[config.mk]
export PLATFORM = ihp-sg13g2
export DESIGN_NAME = alu_op_issue_flat
export DESIGN_NICKNAME = d
export VERILOG_FILES = /design/src/rtl/alu_op_issue_pkg.sv /design/src/rtl/alu_op_issue_if.sv /design/src/rtl/alu_op_decode.sv /design/src/rtl/alu_op_issue.sv /design/src/flat_wrapper.sv
export SDC_FILE = /design/constraint.sdc
export NUM_CORES = 1
export LEC_CHECK = 0
export BUFFER_PORTS_ARGS = -buffer_cell sg13g2_buf_2
export CAP_MARGIN = 10
export CORE_MARGIN = 20
export CORE_UTILIZATION = 53
export DETAILED_ROUTE_END_ITERATION = 8
export PLACE_DENSITY = 0.87
export REMOVE_ABC_BUFFERS = 1
export SETUP_SLACK_MARGIN = 0.3
export SLEW_MARGIN = 40
export SYNTH_ARGS = -nofsm -noshare
export SYNTH_HDL_FRONTEND = slang
export SYNTH_SLANG_ARGS = --single-unit
[constraint.sdc]
create_clock -name clk -period 3.2 [get_ports clk]
set_input_delay 0.32 -clock clk [delete_from_list [all_inputs] [get_ports clk]]
set_output_delay 0.32 -clock clk [all_outputs]
set_load 0.005 [all_outputs]
[src/rtl/alu_op_issue_pkg.sv]
// Shared definitions for the ALU op issue stage.
//   alu_sel_e      : ALU operation select encoding
//   Op* / Fn*      : opcode and R-type funct constants understood by the decoder
//   CntWidth       : width of the issued-op counter
//   issue_state_e  : EMPTY/FULL occupancy of the single register stage
//   sext16/zext16  : immediate extension helpers
package alu_op_issue_pkg;

  typedef enum logic [2:0] {
    SelAdd  = 3'b000,
    SelSub  = 3'b001,
    SelMul  = 3'b010,
    SelAnd  = 3'b011,
    SelOr   = 3'b100,
    SelNot  = 3'b101,
    SelShl1 = 3'b110,
    SelShr1 = 3'b111
  } alu_sel_e;

  localparam logic [5:0] OpRtype = 6'h00;
  localparam logic [5:0] OpBeq   = 6'h04;
  localparam logic [5:0] OpAddi  = 6'h08;
  localparam logic [5:0] OpAndi  = 6'h0C;
  localparam logic [5:0] OpOri   = 6'h0D;
  localparam logic [5:0] OpLw    = 6'h23;
  localparam logic [5:0] OpSw    = 6'h2B;

  localparam logic [5:0] FnShl1  = 6'h00;
  localparam logic [5:0] FnShr1  = 6'h02;
  localparam logic [5:0] FnMul   = 6'h18;
  localparam logic [5:0] FnAdd   = 6'h20;
  localparam logic [5:0] FnSub   = 6'h22;
  localparam logic [5:0] FnAnd   = 6'h24;
  localparam logic [5:0] FnOr    = 6'h25;
  localparam logic [5:0] FnNot   = 6'h27;

  localparam int unsigned CntWidth = 16;

  typedef enum logic {
    StEmpty = 1'b0,
    StFull  = 1'b1
  } issue_state_e;

  function automatic logic [31:0] sext16(input logic [15:0] v);
    return {{16{v[15]}}, v};
  endfunction

  function automatic logic [31:0] zext16(input logic [15:0] v);
    return {16'h0000, v};
  endfunction

endpackage

[src/rtl/alu_op_issue_if.sv]
// Handshake/bus bundle of the ALU op issue stage.
//   upstream   : in_valid, in_ready, opcode, funct, rs_data, rt_data, imm
//   control    : flush
//   downstream : out_valid, out_ready, alu_sel, alu_a, alu_b, illegal
//   status     : issue_cnt
// Modport slave is the issue stage's view; master is the surrounding environment.
interface alu_op_issue_if;
  import alu_op_issue_pkg::*;

  logic                in_valid;
  logic                in_ready;
  logic [5:0]          opcode;
  logic [5:0]          funct;
  logic [31:0]         rs_data;
  logic [31:0]         rt_data;
  logic [15:0]         imm;
  logic                flush;
  logic                out_valid;
  logic                out_ready;
  logic [2:0]          alu_sel;
  logic [31:0]         alu_a;
  logic [31:0]         alu_b;
  logic                illegal;
  logic [CntWidth-1:0] issue_cnt;

  modport slave (
    input  in_valid, opcode, funct, rs_data, rt_data, imm, flush, out_ready,
    output in_ready, out_valid, alu_sel, alu_a, alu_b, illegal, issue_cnt
  );

  modport master (
    output in_valid, opcode, funct, rs_data, rt_data, imm, flush, out_ready,
    input  in_ready, out_valid, alu_sel, alu_a, alu_b, illegal, issue_cnt
  );

endinterface

[src/rtl/alu_op_decode.sv]
// Combinational op decoder: maps opcode/funct/imm/operands to ALU select and operands.
//   opcode_i, funct_i, imm_i, rs_i, rt_i : raw op fields
//   sel_o, a_o, b_o                      : ALU select and operands
//   illegal_o                            : op not recognised (sel/a/b forced to zero)
// Optional feature: define MULT_EN to decode R-type funct 0x18 as multiply;
// without it that funct is illegal.
module alu_op_decode
  import alu_op_issue_pkg::*;
(
  input  logic [5:0]  opcode_i,
  input  logic [5:0]  funct_i,
  input  logic [15:0] imm_i,
  input  logic [31:0] rs_i,
  input  logic [31:0] rt_i,
  output alu_sel_e    sel_o,
  output logic [31:0] a_o,
  output logic [31:0] b_o,
  output logic        illegal_o
);

  always_comb begin
    sel_o     = SelAdd;
    a_o       = rs_i;
    b_o       = rt_i;
    illegal_o = 1'b0;

    case (opcode_i)
      OpRtype: begin
        case (funct_i)
          FnAdd:  sel_o = SelAdd;
          FnSub:  sel_o = SelSub;
`ifdef MULT_EN
          FnMul:  sel_o = SelMul;
`endif
          FnAnd:  sel_o = SelAnd;
          FnOr:   sel_o = SelOr;
          FnNot:  sel_o = SelNot;
          FnShl1: sel_o = SelShl1;
          FnShr1: sel_o = SelShr1;
          default: illegal_o = 1'b1;
        endcase
      end
      OpAddi, OpLw, OpSw: begin
        sel_o = SelAdd;
        b_o   = sext16(imm_i);
      end
      OpBeq:  sel_o = SelSub;
      OpAndi: begin
        sel_o = SelAnd;
        b_o   = zext16(imm_i);
      end
      OpOri: begin
        sel_o = SelOr;
        b_o   = zext16(imm_i);
      end
      default: illegal_o = 1'b1;
    endcase

    // Illegal ops still travel downstream, but carry no operand data.
    if (illegal_o) begin
      sel_o = SelAdd;
      a_o   = '0;
      b_o   = '0;
    end
  end

endmodule

[src/rtl/alu_op_issue.sv]
// ALU op issue stage: decodes an offered op and holds it in a single register
// stage towards the ALU with a valid/ready handshake on both sides.
//   clk, rst_n : clock, asynchronous active-low reset
//   bus        : alu_op_issue_if.slave (upstream op, flush, downstream op, issue_cnt)
// in_ready = !out_valid || out_ready, so hand-off and accept in the same cycle
// replace the held op without a bubble. flush empties the stage and beats accept.
// issue_cnt counts hand-offs (including one coinciding with flush), saturating.
// Optional feature: MULT_EN (see alu_op_decode) enables the multiply funct.
module alu_op_issue
  import alu_op_issue_pkg::*;
(
  input  logic          clk,
  input  logic          rst_n,
  alu_op_issue_if.slave bus
);

  alu_sel_e    dec_sel;
  logic [31:0] dec_a;
  logic [31:0] dec_b;
  logic        dec_illegal;

  alu_op_decode u_decode (
    .opcode_i  (bus.opcode),
    .funct_i   (bus.funct),
    .imm_i     (bus.imm),
    .rs_i      (bus.rs_data),
    .rt_i      (bus.rt_data),
    .sel_o     (dec_sel),
    .a_o       (dec_a),
    .b_o       (dec_b),
    .illegal_o (dec_illegal)
  );

  issue_state_e        state_q, state_d;
  alu_sel_e            sel_q;
  logic [31:0]         a_q;
  logic [31:0]         b_q;
  logic                illegal_q;
  logic [CntWidth-1:0] cnt_q, cnt_d;

  logic out_valid;
  logic in_ready;
  logic accept;
  logic handoff;

  assign out_valid = (state_q == StFull);
  assign in_ready  = !out_valid || bus.out_ready;
  assign accept    = bus.in_valid && in_ready && !bus.flush;
  assign handoff   = out_valid && bus.out_ready;

  always_comb begin
    state_d = state_q;
    unique case (state_q)
      StEmpty: if (accept) state_d = StFull;
      StFull: begin
        if (bus.flush) begin
          state_d = StEmpty;
        end else if (handoff && !accept) begin
          state_d = StEmpty;
        end
      end
      default: state_d = StEmpty;
    endcase
  end

  always_comb begin
    cnt_d = cnt_q;
    if (handoff && (cnt_q != {CntWidth{1'b1}})) begin
      cnt_d = cnt_q + CntWidth'(1);
    end
  end

  always_ff @(posedge clk or negedge rst_n) begin
    if (!rst_n) begin
      state_q <= StEmpty;
      cnt_q   <= '0;
    end else begin
      state_q <= state_d;
      cnt_q   <= cnt_d;
    end
  end

  // Payload only loads on accept, so it holds steady through a stall.
  always_ff @(posedge clk or negedge rst_n) begin
    if (!rst_n) begin
      sel_q     <= SelAdd;
      a_q       <= '0;
      b_q       <= '0;
      illegal_q <= 1'b0;
    end else if (accept) begin
      sel_q     <= dec_sel;
      a_q       <= dec_a;
      b_q       <= dec_b;
      illegal_q <= dec_illegal;
    end
  end

  assign bus.in_ready  = in_ready;
  assign bus.out_valid = out_valid;
  assign bus.alu_sel   = sel_q;
  assign bus.alu_a     = a_q;
  assign bus.alu_b     = b_q;
  assign bus.illegal   = illegal_q;
  assign bus.issue_cnt = cnt_q;

endmodule

[src/flat_wrapper.sv]
// flat-port wrapper written by rule: the top's interface ports become plain ports
module alu_op_issue_flat import alu_op_issue_pkg::*;
  (clk, rst_n, bus_in_valid, bus_opcode, bus_funct, bus_rs_data, bus_rt_data, bus_imm, bus_flush, bus_out_ready, bus_in_ready, bus_out_valid, bus_alu_sel, bus_alu_a, bus_alu_b, bus_illegal, bus_issue_cnt);
  alu_op_issue_if bus_i ();
  input  logic clk;
  input  logic rst_n;
  input wire logic [$bits(bus_i.in_valid)-1:0] bus_in_valid;
  input wire logic [$bits(bus_i.opcode)-1:0] bus_opcode;
  input wire logic [$bits(bus_i.funct)-1:0] bus_funct;
  input wire logic [$bits(bus_i.rs_data)-1:0] bus_rs_data;
  input wire logic [$bits(bus_i.rt_data)-1:0] bus_rt_data;
  input wire logic [$bits(bus_i.imm)-1:0] bus_imm;
  input wire logic [$bits(bus_i.flush)-1:0] bus_flush;
  input wire logic [$bits(bus_i.out_ready)-1:0] bus_out_ready;
  output wire logic [$bits(bus_i.in_ready)-1:0] bus_in_ready;
  output wire logic [$bits(bus_i.out_valid)-1:0] bus_out_valid;
  output wire logic [$bits(bus_i.alu_sel)-1:0] bus_alu_sel;
  output wire logic [$bits(bus_i.alu_a)-1:0] bus_alu_a;
  output wire logic [$bits(bus_i.alu_b)-1:0] bus_alu_b;
  output wire logic [$bits(bus_i.illegal)-1:0] bus_illegal;
  output wire logic [$bits(bus_i.issue_cnt)-1:0] bus_issue_cnt;
  assign bus_i.in_valid = bus_in_valid;
  assign bus_i.opcode = bus_opcode;
  assign bus_i.funct = bus_funct;
  assign bus_i.rs_data = bus_rs_data;
  assign bus_i.rt_data = bus_rt_data;
  assign bus_i.imm = bus_imm;
  assign bus_i.flush = bus_flush;
  assign bus_i.out_ready = bus_out_ready;
  assign bus_in_ready = bus_i.in_ready;
  assign bus_out_valid = bus_i.out_valid;
  assign bus_alu_sel = bus_i.alu_sel;
  assign bus_alu_a = bus_i.alu_a;
  assign bus_alu_b = bus_i.alu_b;
  assign bus_illegal = bus_i.illegal;
  assign bus_issue_cnt = bus_i.issue_cnt;
  alu_op_issue u_core (.clk(clk), .rst_n(rst_n), .bus(bus_i));
endmodule
==> results.py, run 1 <==
metrics = {
    "yosys": {
        "synth_warnings": 1,
        "syn-cell-area_sq_um": 7300,
        "synth_cells": 388,
        "ys_seq_area_share_pct": 57.1,
        "synth.avg_cell_area_sq_um": 18.8,
        "synth_cell_type_count": 27,
        "yosys.area.top_type_share_pct": 57.1,
        "ys_seq_elements": 85,
        "yosysTopAreaCell": "dfrbpq_1",
        "synth.top_cells.by_area": "dfrbpq_1, a21o_1, and2_1",
    },
    "placement": {
        "dp.cells": 588,
        "hpwl_microns": 14200,
        "gp_congestion": 0.585,
        "port_buffers": 182,
    },
    "final_layout": {
        "finalNetCount": 704,
        "final_cell_mix": "buf_2, dfrbpq_1, a21o_1",
        "seqCellArea_sq_um": 4160,
        "layout.core_utilization_pct": 71.7,
        "drive_gt1_share_pct": 32.6,
        "nFillCells": 615,
        "antenna_cells": 0,
        "multi_input_area_sq_um": 2850,
        "syn_to_final_growth_pct": 30.5,
        "final_common_cell": "buf_2",
        "stdcell_count": 616,
    },
    "power_and_ir_drop": {
        "powerDensity_nw_per_um2": 256,
        "peakVddDrop_mv": 3.35,
        "power_leakage_uw": 0.301,
    },
    "run": {
        "drv_cap": 0,
    },
    "drt": {
        "drt-total-wl_microns": 17000,
        "wl_metal3_microns": 7490,
        "wl_per_cell_microns": 27.5,
        "drcViolationCount": 0,
        "drt-initial-drc-count": 153,
        "num_vias": 3395,
        "detail_route.first_pass.iterations": 4,
        "vias_per_cell": 5.51,
        "metal4_wirelength_microns": 310,
        "ant_nets": 0,
        "wl_metal2_microns": 9160,
    },
    "clock_tree": {
        "numCtsBuffers": 17,
        "cts_buffer_depth": 2,
        "cts-root-buf": "buf_4",
        "insertion_delay_ns": 0.33,
        "hold_buffers": 0,
        "tritoncts": "built",
        "postCtsSetupBuffers": 0,
        "clk_pin_slew_ns": 0.03,
        "cts.sinks": 85,
        "htreeDepth": 4,
        "cts_resized": 0,
    },
    "worst_setup_path": {
        "r2r_start": "u_core.bus.out_valid",
        "required_ns": 3.41,
        "worstSetupEndpointType": "flip-flop",
        "rr_endpoint": "u_core.bus.alu_a[31]",
        "rr_worst_depth": 7,
        "crit_path_start_kind": "flip-flop",
        "crit_fanout": 8,
        "crit_type": "reg2reg",
        "r2r_slack_ns": 1.55,
        "cp.arrival_ns": 1.87,
    },
    "sta": {
        "setup_viol": 0,
        "drv_slew": 0,
        "post-route-period-util_pct": 51.6,
        "worst_pin_slew_ns": 0.407,
        "drv_fanout": 1,
        "max_freq_ghz": 0.605,
        "clock_skew_ns": 0.00275,
        "hold_violations": 0,
        "rsz0062_at_grt": "no",
        "max_slew_margin_pct": 83.8,
        "finalCriticalPeriod_ns": 1.65,
    },
    "floorplan": {
        "rows": 30,
        "core_region_area_sq_um": 13300,
        "die_x_microns": 157,
        "start_util_pct": 54.9,
        "die_area_sq_um": 24800,
        "nWellTaps": 0,
        "ios": 183,
        "die_y_microns": 157,
    },
    "min_path": {
        "min_to": "u_core.bus.out_valid",
        "worst_hold_path.num_cells": 2,
        "hold_class": "in2reg",
        "hold_start": "bus_flush",
    },
    "global_route": {
        "grt_pass1_wl_microns": 25300,
        "first_global_vias": 3684,
        "antenna_found_initial": 0,
        "grt_overflow": 0,
        "grt_max_degree": 17,
        "grtUsageTotal_pct": 9.15,
    },
    "status": {
        "violations": "max-fanout violations",
        "outcome": "finished with violations",
    },
}
cells by family after synthesis:
group / after synthesis / share of synthesized area, %
and+or+nand+nor: 130 / 16.2
AOI/OAI and AO/OA: 101 / 16.1
DFF: 85 / 57.1
buffers and inverters: 43 / 3.85
muxes: 20 / 4.97
xor gates and xnor gates: 9 / 1.79
Yosys cell counts (all sizes together):
cell	instances
a21oi	7
or2	3
a21o	68
nor2	9
nor4	2
a22oi	1
o21ai	24
mux2	20
xor2	1
and3	2
or3	1
dfrbpq	85
xnor2	8
inv	23
a221oi	1
and2	65
buf	20
nor3	6
nor2b	3
nand2b	6
nand3b	4
nand4	3
nand2	14
nand3	12
layout make-up:
cell class | instances | area share, %
clock buffer | 17 | 4.12
clock inverter | 11 | 0.629
inverter | 23 | 1.32
multi-input combinational | 260 | 30.0
sequential | 85 | 43.7
timing repair buffer | 220 | 20.2
power breakdown:
part           total [uW]  internal [uW]  switching [uW]
clock                 655            387             268
sequential           1560           1530            35.9
combinational         222            122             100
worst max-delay path, cell delays in order (launching register included):
cell and delay [ns]:
dfrbpq_1 0.19, nand2b_1 0.07, nand3b_1 0.26, nand2b_1 0.14
a221oi_1 0.28, buf_1 0.24, buf_1 0.20, a21o_1 0.15
through the flow:
stage | setup slack (ns) | cell area [sq um] | hold slack (ns) | power (uW) | TNS [ns]
2_1_floorplan | -0.479 | 7140 | 0.270 | 1650 | -30.96
3_3_place_gp | 1.38 | 9070 | 0.276 | 1790 | 0
3_5_place_dp | 1.33 | 9070 | 0.279 | 1800 | 0
4_1_cts | 1.53 | 9520 | 0.0974 | 2460 | 0
5_1_grt | 1.40 | 9520 | 0.0784 | 2520 | 0
6_report | 1.55 | 9520 | 0.111 | 2440 | 0
per-layer routing:
metal / GRT usage (%) / vias up / part of all wire [%]
Metal5: 0 / - / 0
Metal4: 0 / 0 / 1.8
Metal3: 14.4 / 47 / 44
Metal2: 23.3 / 1526 / 54
Metal1: - / 1822 / -
how the worst max path moves through the flow:
stage | from | endpoint | slack [ns] | cells after the start
6_report | u_core.bus.out_valid | u_core.bus.alu_a[31] | 1.55 | 7
5_1_grt | u_core.bus.out_valid | u_core.bus.alu_a[6] | 1.40 | 7
4_1_cts | u_core.bus.out_valid | u_core.bus.alu_a[31] | 1.53 | 7
3_5_place_dp | bus_out_ready | u_core.bus.alu_a[31] | 1.33 | 8
3_3_place_gp | bus_opcode[2] | u_core.bus.alu_b[25] | 1.38 | 9
2_1_floorplan | bus_out_ready | u_core.bus.alu_a[0] | -0.48 | 5
flip-flops by register name (all words and copies together) (netlist names):
signal and cells:
u_core.bus.alu_a 32, u_core.bus.alu_b 32, u_core.bus.alu_sel 3, u_core.bus.illegal 1, u_core.bus.issue_cnt 16, u_core.bus.out_valid 1
Power figures use the tool's default switching activity.
==> run 2: changes to the inputs <==
--- a/config.mk
+++ b/config.mk
@@ -8,9 +8,9 @@
 export BUFFER_PORTS_ARGS = -buffer_cell sg13g2_buf_2
 export CAP_MARGIN = 10
 export CORE_MARGIN = 20
-export CORE_UTILIZATION = 53
+export CORE_UTILIZATION = 49
 export DETAILED_ROUTE_END_ITERATION = 8
-export PLACE_DENSITY = 0.87
+export PLACE_DENSITY = 0.81
 export REMOVE_ABC_BUFFERS = 1
 export SETUP_SLACK_MARGIN = 0.3
 export SLEW_MARGIN = 40
==> constraint.sdc (replaced) <==
create_clock -name clk -period 1.7 [get_ports clk]
set_input_delay 0.17 -clock clk [delete_from_list [all_inputs] [get_ports clk]]
set_output_delay 0.17 -clock clk [all_outputs]
set_load 0.005 [all_outputs]
==> run 2 against run 1 <==
Against the previous run: the run still ends with max-fanout violations unresolved; count of clock-buffer cells in the layout unchanged; critical path depth grew 2; worst setup slack worse by 1.1 ns; sequential share of layout area shrank 2.2 points; design area grew 5.3%; utilization fell by 1.2 points; wire length is 7.3% higher.
==> results.py, run 2 (synthesis results as in run 1) <==
metrics = {
    "final_layout": {
        "syn_to_final_growth_pct": 37.4,
        "finalNetCount": 738,
        "final_common_cell": "buf_2",
        "antenna_cells": 0,
        "nFillCells": 658,
        "layout.core_utilization_pct": 70.5,
        "drive_gt1_share_pct": 32.9,
        "final_cell_mix": "buf_2, dfrbpq_1, a21o_1",
    },
    "floorplan": {
        "ios": 183,
        "core_region_area_sq_um": 14200,
        "die_y_microns": 162,
        "die_area_sq_um": 26300,
        "start_util_pct": 51.3,
        "die_x_microns": 162,
        "nWellTaps": 0,
        "rows": 31,
    },
    "clock_tree": {
        "cts.sinks": 85,
        "clk_pin_slew_ns": 0.03,
        "numCtsBuffers": 17,
        "cts_buffer_depth": 2,
        "cts-root-buf": "buf_4",
        "tritoncts": "built",
        "htreeDepth": 4,
        "insertion_delay_ns": 0.34,
    },
    "drt": {
        "drt-initial-drc-count": 122,
        "highest_layer": "Metal4",
        "ant_nets": 0,
        "num_vias": 3593,
        "metal4_wirelength_microns": 315,
        "drt-total-wl_microns": 18200,
        "detail_route.first_pass.iterations": 4,
        "wl_metal2_microns": 9850,
        "vias_per_cell": 5.53,
        "drcViolationCount": 0,
        "wl_per_cell_microns": 28.0,
        "wl_metal3_microns": 8040,
    },
    "global_route": {
        "grt_max_degree": 17,
        "antenna_found_initial": 0,
        "grt_overflow": 0,
        "first_global_vias": 3608,
        "grtUsageTotal_pct": 8.95,
        "grt_pass1_wl_microns": 26000,
    },
    "sta": {
        "drv_fanout": 1,
        "max_slew_margin_pct": 86.5,
        "drv_slew": 0,
        "fin_tns_setup_ns": 0,
        "max_freq_ghz": 0.775,
        "worst_pin_slew_ns": 0.339,
        "setup_viol": 0,
        "worst_slack_ns": 0.410,
        "clock_skew_ns": 0.00292,
        "finalCriticalPeriod_ns": 1.29,
        "post-route-period-util_pct": 75.9,
        "hold_violations": 0,
        "rsz0062_at_grt": "no",
    },
    "placement": {
        "hpwl_microns": 14500,
        "gp_congestion": 0.586,
        "port_buffers": 182,
        "dp_worst_setup_slack_ns": 0.239,
    },
    "power_and_ir_drop": {
        "peakVddDrop_mv": 8.03,
        "p_switching_uw": 793,
        "power_leakage_uw": 0.337,
        "power_frac_seq_pct": 63.0,
        "pwr-share-clk_pct": 27.2,
        "p_int_uw": 3870,
        "power_frac_comb_pct": 9.8,
        "powerDensity_nw_per_um2": 465,
        "p_sw_share_pct": 17.0,
    },
    "worst_setup_path": {
        "crit_path_start_kind": "input pin",
        "rr_worst_depth": 8,
        "cp.arrival_ns": 1.51,
        "crit_type": "in2reg",
        "required_ns": 1.92,
        "crit_fanout": 8,
        "worstSetupEndpointType": "flip-flop",
    },
    "min_path": {
        "hold_class": "in2reg",
        "worst_hold_path.num_cells": 2,
    },
    "status": {
        "violations": "max-fanout violations",
        "outcome": "finished with violations",
    },
    "run": {
        "drv_cap": 0,
    },
}
## run 2: cell count changes in the layout (fill, tap and decap cells not counted), sizes merged
cell         change
buf             +10
dlygate4sd3     +24
## run 2: final timing paths
path,startpoint,endpoint,slack (ns)
min,bus_rs_data[10],u_core.bus.alu_a[10],0.02
max reg2reg,u_core.bus.out_valid,u_core.bus.alu_b[11],0.43
max in group asynchronous,rst_n,u_core.bus.alu_a[3],1.07
min in group asynchronous,rst_n,u_core.bus.alu_b[26],0.07
max,bus_flush,u_core.bus.alu_b[11],0.41
min reg2reg,u_core.bus.alu_sel[2],u_core.bus.alu_sel[2],0.29
## run 2: power groups by stage
| stage | clock network (uW) | registers, uW | logic, uW |
|---|---|---|---|
| floorplan | 0 | 2960 | 153 |
| finish | 1270 | 2940 | 457 |
| global route | 1350 | 2950 | 497 |
| detailed placement | 0 | 2960 | 421 |
| CTS | 1270 | 2940 | 423 |
| global placement | 0 | 2960 | 406 |
## run 2: final cells by class
class | instances | area, sq um | share of cell area (%)
clock buffer | 17 | 392 | 3.91
multi-input combinational | 260 | 2850 | 28.4
timing repair buffer | 254 | 2430 | 24.3
clock inverter | 11 | 59.9 | 0.597
sequential | 85 | 4160 | 41.5
inverter | 23 | 125 | 1.25
## run 2: what timing repair did
action,4_1_cts,5_1_grt
endpoints found under the setup margin,7,35
hold buffers,2,22
hold endpoints to repair,1,22
cloned,0,0
setup buffers,1,5
gates resized for setup,1,4
pin swaps,1,2
## run 2: critical path: stages
cell and delay [ns]:
dlygate4sd3_1 0.36, buf_2 0.08, nand3b_1 0.13, nand2b_1 0.12, a221oi_1 0.10, buf_2 0.13, buf_2 0.13, buf_1 0.16
a21o_1 0.13
## run 2: through the flow
stage / hold slack [ns] / std cells / cell area, sq um / total power [uW]
floorplan: 0.223 / 368 / 7140 / 3110
global placement: 0.280 / 592 / 9120 / 3370
detailed placement: 0.280 / 592 / 9120 / 3390
CTS: 0.00277 / 623 / 9620 / 4630
global route: -0.00404 / 650 / 10000 / 4800
finish: 0.0182 / 650 / 10000 / 4660
## run 2: layer usage
metal   track usage, %  vias to the layer above
Metal1               -                     1894
Metal2            23.1                     1641
Metal3            13.7                       58
Metal4          0.0522                        0
Metal5               0                        -
==> run 3: changes to the inputs <==
--- a/config.mk
+++ b/config.mk
@@ -8,9 +8,9 @@
 export BUFFER_PORTS_ARGS = -buffer_cell sg13g2_buf_2
 export CAP_MARGIN = 10
 export CORE_MARGIN = 20
-export CORE_UTILIZATION = 49
+export CORE_UTILIZATION = 45
 export DETAILED_ROUTE_END_ITERATION = 8
-export PLACE_DENSITY = 0.81
+export PLACE_DENSITY = 0.79
 export REMOVE_ABC_BUFFERS = 1
 export SETUP_SLACK_MARGIN = 0.3
 export SLEW_MARGIN = 40
==> constraint.sdc (replaced) <==
create_clock -name clk -period 1.1 [get_ports clk]
set_input_delay 0.11 -clock clk [delete_from_list [all_inputs] [get_ports clk]]
set_output_delay 0.11 -clock clk [all_outputs]
set_load 0.005 [all_outputs]
==> run 3 against run 2 <==
Against the previous run: the flow finishes with violations (max-fanout violations, negative setup slack); combinational power rose to 2.6 times the previous value; die area rose by 6.7%; non-clock buffer count up 88; sequential power increased by 54%; flip-flop and latch count unchanged; wire length is 15% higher; design area is 14% higher; cell count rose by 14%; worst hold slack improved by 0.018 ns; via count increased by 14%; count of clock-buffer cells in the layout unchanged; first-iteration DRC count is 77% higher; critical endpoint is now u_core.bus.issue_cnt[13]; largest cell class unchanged.
==> results.py, run 3 (synthesis results as in run 1) <==
metrics = {
    "worst_setup_path": {
        "required_ns": 1.32,
        "cp-startpoint": "u_core.bus.out_valid",
        "crit_path_start_kind": "flip-flop",
        "rr_endpoint": "u_core.bus.issue_cnt[13]",
        "worstSetupEndpointType": "flip-flop",
        "r2r_slack_ns": -0.14,
        "crit_fanout": 4,
        "setup.worst_path.end": "u_core.bus.issue_cnt[13]",
        "cp.arrival_ns": 1.45,
        "rr_worst_depth": 8,
        "r2r_start": "u_core.bus.out_valid",
        "crit_type": "reg2reg",
    },
    "clock_tree": {
        "numCtsBuffers": 17,
        "insertion_delay_ns": 0.33,
        "tritoncts": "built",
        "htreeDepth": 4,
        "cts-root-buf": "buf_4",
        "cts.sinks": 85,
        "clk_pin_slew_ns": 0.04,
        "cts_buffer_depth": 2,
    },
    "power_and_ir_drop": {
        "peakVddDrop_mv": 14.8,
        "pwr-share-clk_pct": 25.7,
        "power_leakage_uw": 0.356,
        "p_sw_share_pct": 17.9,
        "powerDensity_nw_per_um2": 671,
        "power_frac_comb_pct": 15.3,
        "p_int_uw": 6290,
        "power_frac_seq_pct": 59.0,
        "p_switching_uw": 1370,
    },
    "final_layout": {
        "nFillCells": 644,
        "syn_to_final_growth_pct": 56.4,
        "finalNetCount": 826,
        "final_cell_mix": "buf_2, buf_1, dfrbpq_1",
        "drive_gt1_share_pct": 37.7,
        "layout.core_utilization_pct": 74.5,
        "antenna_cells": 0,
        "final_common_cell": "buf_2",
    },
    "global_route": {
        "grt_overflow": 0,
        "grt_pass1_wl_microns": 30600,
        "grtUsageTotal_pct": 9.65,
        "antenna_found_initial": 0,
        "first_global_vias": 4157,
        "grt_max_degree": 17,
    },
    "drt": {
        "num_vias": 4101,
        "metal4_wirelength_microns": 602,
        "highest_layer": "Metal4",
        "detail_route.first_pass.iterations": 4,
        "wl_per_cell_microns": 28.4,
        "drcViolationCount": 0,
        "drt-initial-drc-count": 216,
        "drt-total-wl_microns": 21000,
        "ant_nets": 0,
        "wl_metal3_microns": 8110,
        "vias_per_cell": 5.56,
        "wl_metal2_microns": 12200,
    },
    "sta": {
        "whs_ns": 0.0361,
        "worst_slack_ns": -0.139,
        "rsz0062_at_grt": "yes",
        "finalCriticalPeriod_ns": 1.24,
        "hold_violations": 0,
        "drv_slew": 0,
        "max_slew_margin_pct": 90.8,
        "fin_tns_setup_ns": -6.14,
        "setup_viol": 76,
        "worst_pin_slew_ns": 0.231,
        "clock_skew_ns": 0.00469,
        "post-route-period-util_pct": 113,
        "drv_fanout": 1,
        "max_freq_ghz": 0.807,
    },
    "floorplan": {
        "die_x_microns": 167,
        "ios": 183,
        "core_region_area_sq_um": 15300,
        "start_util_pct": 47.6,
        "rows": 32,
        "die_area_sq_um": 28000,
        "nWellTaps": 0,
        "die_y_microns": 167,
    },
    "run": {
        "drv_cap": 0,
    },
    "placement": {
        "port_buffers": 182,
        "gp_congestion": 0.568,
        "hpwl_microns": 15300,
    },
    "status": {
        "violations": "max-fanout violations, negative setup slack",
        "outcome": "finished with violations",
    },
    "min_path": {
        "hold_class": "in2async",
    },
}
[run 3: cell count changes in the layout (fill, tap and decap cells not counted), sizes merged]
cell,delta
buf,+78
dlygate4sd3,+10
[run 3: power groups by stage]
stage               combinational [uW]  clock [uW]  sequential (uW)
floorplan                          237           0             4570
global placement                   748           0             4540
CTS                                952        1980             4510
finish                            1170        1970             4520
detailed placement                 772           0             4550
global route                      1240        2100             4530
[run 3: worst min path at each step]
stage / slack, ns / endpoint / depth (start not counted)
after CTS: 0.02 / u_core.bus.alu_a[7] / 1
after global placement: 0.23 / u_core.bus.out_valid / 2
after floorplan: 0.16 / u_core.bus.out_valid / 1
final: 0.04 / u_core.bus.alu_a[7] / 1
after global routing: 0.02 / u_core.bus.alu_a[31] / 1
after detailed placement: 0.23 / u_core.bus.out_valid / 2
[run 3: final cells by class]
type | instances | area (sq um) | area share [%]
clock buffers | 17 | 392 | 3.43
multi-input cells | 260 | 2920 | 25.6
flip-flops and latches | 85 | 4180 | 36.7
clock inverters | 11 | 59.9 | 0.525
repair buffers | 342 | 3730 | 32.7
inverters | 23 | 125 | 1.10
[run 3: repair_timing]
item / in CTS / in global routing
pin swaps: 42 / 17
hold endpoints to repair: 33 / 0
endpoints found under the setup margin: 96 / 102
hold buffers: 34 / 0
gates resized for setup: 51 / 25
setup buffers: 22 / 16
[run 3: worst max-delay path, stage by stage (launching register included)]
cell and delay, ns:
dfrbpq_2 0.20, buf_1 0.09, buf_8 0.08, nand2_2 0.06
nor4_2 0.17, nand4_1 0.13, buf_2 0.13, nor3_2 0.08
mux2_1 0.17
[run 3: stage by stage]
step / cells / setup WS [ns] / total power (uW) / instance area [sq um]
floorplan: 368 / -2.42 / 4810 / 7140
global placement: 636 / -0.117 / 5290 / 9610
detailed placement: 638 / -0.314 / 5320 / 9630
CTS: 722 / -0.0971 / 7450 / 11100
global route: 738 / -0.200 / 7880 / 11400
finish: 738 / -0.139 / 7660 / 11400
[run 3: layer usage]
layer	vias up	track usage (%)
Metal1	2082	-
Metal2	1915	26.6
Metal3	104	13.4
Metal4	0	0.208
Metal5	-	0
